<file path="src/rtl/reset_init_sequencer.sv">
// System reset stretcher and RAM fill sequencer: merges reset requests, holds a
// minimum-length sys_rst, then walks one write port through a full pattern fill.
module reset_init_sequencer #(
    parameter int NUM_SRC     = 2,
    parameter int ADDR_W      = 13,
    parameter int DATA_W      = 8,
    parameter int DEPTH       = 8192,
    parameter int HOLD_CYCLES = 16,
    parameter int INIT_MODE   = 0
) (
    input  logic               clk,
    input  logic               reset,
    input  logic [NUM_SRC-1:0] rst_src,
    input  logic               reinit_req,
    input  logic [DATA_W-1:0]  fill_value,
    output logic               sys_rst,
    output logic               mod_rst,
    output logic [ADDR_W-1:0]  mem_addr,
    output logic [DATA_W-1:0]  mem_data,
    output logic               mem_we,
    output logic               done,
    output logic [7:0]         init_count
);

    localparam int CNT_W = (HOLD_CYCLES > 1) ? $clog2(HOLD_CYCLES) : 1;
    localparam logic [CNT_W-1:0]  HOLD_LAST = CNT_W'(HOLD_CYCLES - 1);
    localparam logic [ADDR_W-1:0] ADDR_LAST = ADDR_W'(DEPTH - 1);

    typedef enum logic [1:0] {HOLD, FILL, RUN} state_t;

    state_t              state, state_nxt;
    logic [CNT_W-1:0]    hold_cnt, hold_cnt_nxt;
    logic [DATA_W-1:0]   fill_q, fill_q_nxt;
    logic                sys_rst_nxt, mod_rst_nxt, mem_we_nxt, done_nxt;
    logic [ADDR_W-1:0]   mem_addr_nxt;
    logic [DATA_W-1:0]   mem_data_nxt;
    logic [7:0]          init_count_nxt;
    logic                rst_any, hold_last, fill_last;

    assign rst_any   = |rst_src;
    assign hold_last = (hold_cnt == HOLD_LAST);
    assign fill_last = (mem_addr == ADDR_LAST);

    function automatic logic [DATA_W-1:0] pattern(input logic [DATA_W-1:0] seed,
                                                  input logic [ADDR_W-1:0] a);
        case (INIT_MODE)
            1:       return seed + DATA_W'(a);
            2:       return a[0] ? ~seed : seed;
            default: return seed;
        endcase
    endfunction

    always_ff @(posedge clk or posedge reset) begin
        if (reset) begin
            state      <= HOLD;
            hold_cnt   <= '0;
            fill_q     <= '0;
            sys_rst    <= 1'b1;
            mod_rst    <= 1'b1;
            mem_we     <= 1'b0;
            mem_addr   <= '0;
            mem_data   <= '0;
            done       <= 1'b0;
            init_count <= '0;
        end else begin
            state      <= state_nxt;
            hold_cnt   <= hold_cnt_nxt;
            fill_q     <= fill_q_nxt;
            sys_rst    <= sys_rst_nxt;
            mod_rst    <= mod_rst_nxt;
            mem_we     <= mem_we_nxt;
            mem_addr   <= mem_addr_nxt;
            mem_data   <= mem_data_nxt;
            done       <= done_nxt;
            init_count <= init_count_nxt;
        end
    end

    // Reset requests outrank everything, including a fill already in flight.
    always_comb begin
        state_nxt    = state;
        hold_cnt_nxt = hold_cnt;
        if (rst_any) begin
            state_nxt    = HOLD;
            hold_cnt_nxt = '0;
        end else begin
            case (state)
                HOLD: begin
                    if (hold_last) begin
                        state_nxt    = FILL;
                        hold_cnt_nxt = '0;
                    end else begin
                        hold_cnt_nxt = hold_cnt + CNT_W'(1);
                    end
                end
                FILL:    if (fill_last) state_nxt = RUN;
                RUN:     if (reinit_req) state_nxt = FILL;
                default: state_nxt = HOLD;
            endcase
        end
    end

    always_comb begin
        sys_rst_nxt    = sys_rst;
        mod_rst_nxt    = mod_rst;
        mem_we_nxt     = mem_we;
        mem_addr_nxt   = mem_addr;
        mem_data_nxt   = mem_data;
        fill_q_nxt     = fill_q;
        init_count_nxt = init_count;
        done_nxt       = 1'b0;
        if (rst_any) begin
            sys_rst_nxt = 1'b1;
            mod_rst_nxt = 1'b1;
            mem_we_nxt  = 1'b0;
        end else begin
            case (state)
                HOLD: begin
                    if (hold_last) begin
                        sys_rst_nxt  = 1'b0;
                        fill_q_nxt   = fill_value;
                        mem_addr_nxt = '0;
                        mem_we_nxt   = 1'b1;
                        mem_data_nxt = pattern(fill_value, '0);
                    end
                end
                FILL: begin
                    if (fill_last) begin
                        mem_we_nxt     = 1'b0;
                        mem_addr_nxt   = '0;
                        mod_rst_nxt    = 1'b0;
                        done_nxt       = 1'b1;
                        init_count_nxt = init_count + 8'd1;
                    end else begin
                        mem_addr_nxt = mem_addr + ADDR_W'(1);
                        mem_data_nxt = pattern(fill_q, mem_addr + ADDR_W'(1));
                    end
                end
                RUN: begin
                    if (reinit_req) begin
                        mod_rst_nxt  = 1'b1;
                        fill_q_nxt   = fill_value;
                        mem_addr_nxt = '0;
                        mem_we_nxt   = 1'b1;
                        mem_data_nxt = pattern(fill_value, '0);
                    end
                end
                default: ;
            endcase
        end
    end

endmodule
</file>
<file path="config.mk">
export PLATFORM = asap7
export DESIGN_NAME = reset_init_sequencer
export DESIGN_NICKNAME = d
export VERILOG_FILES = /design/src/rtl/reset_init_sequencer.sv
export SDC_FILE = /design/constraint.sdc
export NUM_CORES = 1
export LEC_CHECK = 0
export BUFFER_PORTS_ARGS = -buffer_cell BUFx2_ASAP7_75t_R
export CAP_MARGIN = 10
export CELL_PAD_IN_SITES_DETAIL_PLACEMENT = 1
export CELL_PAD_IN_SITES_GLOBAL_PLACEMENT = 1
export CORE_UTILIZATION = 40
export CORNER = WC
export DETAILED_ROUTE_END_ITERATION = 10
export GPL_TIMING_DRIVEN = 0
export PLACE_DENSITY_LB_ADDON = 0.05
export SLEW_MARGIN = 10
export SYNTH_ARGS = -nofsm -noshare
export SYNTH_HDL_FRONTEND = slang
export SYNTH_SLANG_ARGS = --single-unit
export TNS_END_PERCENT = 1
</file>
<file path="constraint.sdc">
# times in ps, capacitances in fF
create_clock -name clk -period 640 [get_ports clk]
set_clock_uncertainty 5 [all_clocks]
set_input_delay 0 -clock clk [delete_from_list [all_inputs] [get_ports clk]]
set_output_delay 0 -clock clk [all_outputs]
set_load 2 [all_outputs]
</file>
# == Yosys cells after proc, flatten, opt, wreduce, memory -nomap -nowiden ==
# Cells that the tools add are included.
# totals
reg_bits,47
output_inout_bits,33
# classes
addsub,3
n_eq_ne,10
mux,30
bitwise,1
reduce_logical,16
# ops
op,n
two-way mux 13 bit,3
case mux 13 bit (3 select lines),1
two-way mux 8 bit,3
case mux 8 bit (3 select lines),1
case mux 8 bit (2 select lines),1
"adder 13 x 1 -> 13 bit, second input constant",1
"equality test 13 bit, second input constant",1
two-way mux 4 bit,3
AND reduction 4 bit,3
two-way mux 1 bit,11
"!= test 3 bit, second input constant",3
AND reduction 3 bit,3
"adder 8 x 1 -> 8 bit, second input constant",1
two-way mux 2 bit,4
"!= test 2 bit, second input constant",3
case mux 2 bit (3 select lines),1
nonzero test 2 bit,3
nonzero test 3 bit,2
AND reduction 5 bit,1
"adder 4 x 1 -> 4 bit, second input constant",1
"equality test 4 bit, second input constant",1
nonzero test 4 bit,1
case mux 1 bit (3 select lines),1
"equality test 2 x 1 -> 1 bit, second input constant",1
other kinds (6),6

# == Depth between registers and ports, before layout ==
# Gate-level depths: netlist of run 1.
# depth
word_depth,4
ltp_mapped,7
ltp_nobuf,4

# == Worst setup path after synthesis of run 1 ==
# Ideal clock, no wire load.
# synth_timing
path_type,flip-flop to flip-flop
startpoint,register mem_addr[6]
endpoint,register init_count[5]
setup_time_ps,38.1
arrival_ps,388.4
path_slack_ps,208.5
path_stages_with_launch,6
path_buffers,1
synth_period_minus_slack_ps,431.5
cell_sequence,DFFASRHQNx1 OR4x1 OR3x1 BUFx6f OR5x1 XNOR2x1
# synth_between
elab_chain_cells,2
# synth_lines
item,line,rtl
start: declaration,18,"output logic [ADDR_W-1:0] mem_addr,"
start signal: assignment,72,mem_addr <= mem_addr_nxt;
equality test 13 bit,42,assign fill_last = (mem_addr == ADDR_LAST);
AND reduction 3 bit (no source line),n/a,
end signal: assignment,75,init_count <= init_count_nxt;
end: declaration,22,output logic [7:0] init_count
# No other way between the ends.
# A chain may end at the register's enable or synchronous reset.

# == Worst setup path after layout of run 1 ==
# Same ends and word-level chain as after synthesis.

==> run summary, run 1 <==
status = completed
Critical Path, Cell by Cell = OR4x1 -> OR3x1 -> BUFx6f -> OR5x1 -> XNOR2x1
Slew HR = 48.6%
CP max stage delay = 137 ps
Skew-Pair Late Insertion Delay = 82 ps
Via-to-Cell Ratio = 6.09
synth warn = 1
GP Congestion = 0.520
row cnt = 35
CP Data Arrival Time = 515 ps
number of routed nets with antenna violations = 0
Post-DP Area = 45.2 sq um
Hold Slack = 8.58 ps
peak supply drop = 0.805 mV
Final TNS setup = 0 ps
Clock Path Buffers = 2
FF+latch area = 17.8 sq um
Gates resized, CTS repair = 0
register area share after synthesis = 47.5%
root buffer cell = BUFx2
CTS Hold Buffers Added = 28
Worst setup SP type = flop
#FFs+latches synth = 47
Vias = 2802
diodes inserted = 0
dominant cells by area after synthesis = DFFASRHQNx1 48%, OR3x1 6.1%, INVx1 5.1%
CTS buffer count = 5
placed wire-length estimate = 573 um
Floorplan Core Area = 90.8 sq um
crit path time final = 465 ps
GRT Util Overall = 7.54%
# DRC = 0
postcts setup bufs = 0
Yosys top cell by area = DFFASRHQNx1
Clock Sinks = 47
# Max-Cap Violations = 0
Routed Wire Length = 797 um
drt first pass iters = 3
CP max FO = 9
Pins Over Slew Limit = 0
Worst Tran Pin Value = 165 ps
Mapped Area = 37.5 sq um
cell area after layout = 47.6 sq um
Die Wd = 11.7 um
CTS tree = built
I/O pins = 46
first-pass GRT wire length = 1360 um
Pwr Density = 2090 nW/um^2
leakage power = 0.501 uW
# setup viols final = 0
htree depth = 2
largest net degree at the start of global routing = 25
area grow syn2layout = 27.1%
drt first-iter violations = 108
DIE AREA = 136 sq um
CP Class = flop to flop
cell family with most CP delay = simple AND/OR/NAND/NOR gates
vias in the first global route = 2906
worst path bufs/invs = 1
pre-CTS setup slack = 185 ps
worst path required time = 690 ps
Multi-input gate area = 16.2 sq um
# fillers = 665
final setup margin = 175 ps
Layout Utilization = 52.5%
top cell type's share of synthesized area = 47.5%
grt ovf = 0
IO Port Bufs = 45
fraction of layout cells with a size suffix above 1 = 34.4%
synthesized instance count = 264
hold crit path type = input pin to flop
CP max-delay cell = DFFASRHQNx1
Net count, final = 404
crit end category = flop
unrepaired setup endpoints after global routing = false
Initial Util = 41.3%
clk slew on worst S/H paths = 61 ps
die height = 11.7 um
Final period util = 72.7%
synth unique cells = 28
syn_area_per_cell = 0.142 sq um
Max Fclk = 2150 MHz
final hold vios = 0
drt wl/cell = 1.73 um
-- sequential cells by signal, indices dropped and copies added (netlist names), 2 cells and up --
signal,cells
fill_q,8
hold_cnt,4
init_count,8
mem_addr,13
mem_data,8
state,2
-- cell type report --
class	count	share of cell area [%]
Inverter	44	4.10
Buffer	17	3.09
Clock buffer	6	0.918
Tap cell	70	4.28
Sequential cell	47	37.4
Multi-Input combinational cell	155	34.1
Tie cell	47	4.31
Timing Repair Buffer	74	11.8
-- kinds of logic (layout without fill, tap and decap cells) --
| kind of cell | count (synthesis) | count (layout) | share of synthesized area, % |
|---|---|---|---|
| and+or+nand+nor | 82 | 82 | 20.7 |
| AOI/OAI and AO/OA | 65 | 65 | 19.1 |
| buffers and inverters | 61 | 141 | 9.06 |
| DFF | 47 | 47 | 47.5 |
| xor gates and xnor gates | 8 | 8 | 3.54 |
| other | 1 | 47 | 0.117 |
-- placed cells by master (no fill, tap or decap), drive strengths merged --
cell type / instances
OR3: 26
OA211: 5
OAI21: 9
OR4: 9
AND2: 7
AO211: 1
OR2: 5
BUF: 97
AO21: 21
NOR2: 5
XNOR2: 8
OR5: 6
NOR3: 3
AOI21: 10
AOI221: 1
AND3: 16
OA21: 13
NAND2: 5
AO22: 1
AO221: 3
AOI211: 1
DFFASRHQN: 47
INV: 44
TIEHI: 47
-- Yosys cell counts, drive strengths merged --
cell type,number
AND2,7
AND3,16
AO21,21
AO211,1
AO22,1
AO221,3
AOI21,10
AOI211,1
AOI221,1
BUF,17
DFFASRHQN,47
INV,44
NAND2,5
NOR2,5
NOR3,3
OA21,13
OA211,5
OAI21,9
OR2,5
OR3,26
OR4,9
OR5,6
TIEHI,1
XNOR2,8
-- stage by stage --
step / cells / total power [uW]
2_1_floorplan: 310 / 66.5
3_3_place_gp: 425 / 71.0
3_5_place_dp: 426 / 71.6
4_1_cts: 460 / 100
5_1_grt: 460 / 104
6_report: 460 / 99.4
-- per-layer routing --
layer  track usage (%)  vias up  routed length, um
M5                1.71        0                 20
M2                16.4     1571                320
M7                   0        -                  0
M1                   -     1091                  -
M6                   0        0                  0
M3                16.2      114                402
M4                2.28       26                 54
-- tightest hold or removal path: stages --
cell	delay (ps)
BUFx2	19
BUFx2	28
NOR2x1	21
AND3x1	27
OR2x2	33
-- power by group --
part / internal (uW) / switching, uW
clock network: 7.49 / 19.8
logic: 8.50 / 9.06
registers: 51.7 / 2.32
total: 67.7 / 31.2
-- final timing paths --
path                                               from  slack (ps)                   endpoint  depth (start not counted)
worst max-delay path            mem_addr[6]$_DFFE_PP0P_         175  init_count[5]$_DFFE_PP0P_                          5
max in group asynchronous                         reset         523    mem_addr[2]$_DFFE_PP0P_                          6
min in group asynchronous                         reset          17        mod_rst$_DFFE_PP1P_                          6
worst min register to register  mem_addr[7]$_DFFE_PP0P_          88    mem_addr[7]$_DFFE_PP0P_                          1
worst min-delay path                         reinit_req           9       state[1]$_DFFE_PP0P_                          5
worst max register to register  mem_addr[6]$_DFFE_PP0P_         175  init_count[5]$_DFFE_PP0P_                          5
No activity file was read; power rests on OpenSTA's default activity.
==> inputs of run 2 (changes only) <==
Clock period 640 ps to 390 ps, I/O delays scaled along.
==> run summary, run 2 (synthesis results as in run 1) <==
status = finished with violations
failing checks = negative setup slack
CP max-delay cell = DFFASRHQNx1
CTS buffer count = 5
hold path depth = 5
Net count, final = 431
worst reg2reg startpoint = mem_addr[0]$_DFFE_PP0P_
# fillers = 701
Clock Path Buffers = 2
Biggest register = mem_addr
CP Class = flop to flop
I/O pins = 46
CP max stage delay = 120 ps
# setup viols final = 29
total power = 177 uW
largest net degree at the start of global routing = 25
number of routed nets with antenna violations = 0
Worst setup SP type = flop
CP max FO = 5
RR Endpoint = init_count[5]$_DFFE_PP0P_
peak supply drop = 1.72 mV
Reg2Reg Depth = 5
CP Data Arrival Time = 492 ps
GRT Util Overall = 7.56%
Via-to-Cell Ratio = 6.11
IO Port Bufs = 45
Initial Util = 41.3%
Max Fclk = 2300 MHz
die height = 11.7 um
vias in the first global route = 2869
DIE AREA = 136 sq um
row cnt = 35
worst hold start = rst_src[0]
flop-to-flop setup slack = -45 ps
grt ovf = 0
leakage power = 0.555 uW
Vias = 2990
Pins Over Slew Limit = 0
routed wl M3 = 414 um
Final TNS setup = -793 ps
unrepaired setup endpoints after global routing = true
CTS tree = built
max reg flops = 13
# DRC = 0
Floorplan Core Area = 90.8 sq um
Multi-input gate area = 16.2 sq um
crit path time final = 435 ps
drt wl/cell = 1.70 um
Final period util = 111%
diodes inserted = 0
# Max-Cap Violations = 0
Slew HR = 49.6%
placed wire-length estimate = 571 um
commonest non-fill, non-tap cell in the layout = BUFx2
root buffer cell = BUFx2
DRT M2 WL = 329 um
first-pass GRT wire length = 1360 um
Skew-Pair Late Insertion Delay = 83 ps
WHS Endpoint = hold_cnt[2]$_DFFE_PP0P_
commonest non-fill, non-tap cells in the layout = 112 x BUFx2, 47 x DFFASRHQNx1, 47 x TIEHIx1
Clock Sinks = 47
Worst Tran Pin Value = 161 ps
htree depth = 2
Critical Path, Cell by Cell = OR4x1 -> OR3x1 -> BUFx6f -> OR5x1 -> XNOR2x1
pre-CTS setup slack = -69.3 ps
worst path required time = 448 ps
Pwr Density = 3550 nW/um^2
area grow syn2layout = 33.4%
final hold vios = 0
Die Wd = 11.7 um
drt first pass iters = 3
M4 routed WL = 60 um
clk slew on worst S/H paths = 63 ps
GP Congestion = 0.541
crit end category = flop
fraction of layout cells with a size suffix above 1 = 38.9%
hold crit path type = input pin to flop
Routed Wire Length = 830 um
FF+latch area = 17.8 sq um
final setup margin = -44.7 ps
drt first-iter violations = 70
run 2: cell types whose count changed in the layout (fill, tap and decap cells not counted):
cell / previous run / this run
BUFx2: 92 / 112
BUFx3: 1 / 9
BUFx10: 0 / 1
run 2: final cells by class:
type	instances	share of cell area, %
Sequential cell	47	35.6
Multi-Input combinational cell	155	32.4
Timing Repair Buffer	102	15.6
Tie cell	47	4.11
Tap cell	70	4.08
Inverter	44	3.91
Buffer	16	2.80
Clock buffer	8	1.43
run 2: how the worst max path moves through the flow:
stage	start	to	slack (ps)
3_3_place_gp	mem_addr[6]$_DFFE_PP0P_	init_count[5]$_DFFE_PP0P_	-65
3_5_place_dp	mem_addr[6]$_DFFE_PP0P_	init_count[5]$_DFFE_PP0P_	-69
2_1_floorplan	mem_addr[5]$_DFFE_PP0P_	init_count[5]$_DFFE_PP0P_	-41
6_report	mem_addr[0]$_DFFE_PP0P_	init_count[5]$_DFFE_PP0P_	-45
4_1_cts	mem_addr[3]$_DFFE_PP0P_	init_count[5]$_DFFE_PP0P_	-41
5_1_grt	mem_addr[0]$_DFFE_PP0P_	init_count[5]$_DFFE_PP0P_	-55
run 2: repair_timing:
action,in CTS,in global routing
resized for setup,4,2
setup endpoints to repair,41,42
gates cloned,0,1
hold buffers,28,0
pin swaps,15,4
hold endpoints to repair,70,0
setup buffers,24,3
run 2: per-stage QoR:
step | area, sq um | hold WS (ps) | cells | utilization (%)
2_1_floorplan | 39.5 | 14.6 | 310 | -
3_3_place_gp | 44.8 | 47.0 | 425 | 49.3
3_5_place_dp | 45.2 | 33.3 | 426 | 49.7
4_1_cts | 49.8 | 3.38 | 486 | 54.9
5_1_grt | 50.0 | 2.22 | 489 | 55.1
6_report | 50.0 | 5.35 | 489 | 55.1
run 2: power by group:
part           total, uW  internal (uW)  leakage (uW)  switching (uW)
clock               56.5           22.6        0.0108            33.9
combinational       33.3           16.1         0.432            16.7
sequential          87.6           84.8         0.112            2.72
total                177            123         0.555            53.4
run 2: worst max-delay path, delay by kind of cell (launching register included):
family	cells	cell delay, ps
xor+xnor	1	21
buf+inv	1	37
flops	1	120
simple gates	3	230
run 2: metal layers:
layer | vias up | part of all wire, % | global-route usage [%]
M1 | 1147 | - | -
M2 | 1688 | 40 | 17.6
M3 | 130 | 50 | 15.1
M4 | 25 | 7.2 | 2.36
M5 | 0 | 2.9 | 1.90
M6 | 0 | 0 | 0
M7 | - | 0 | 0
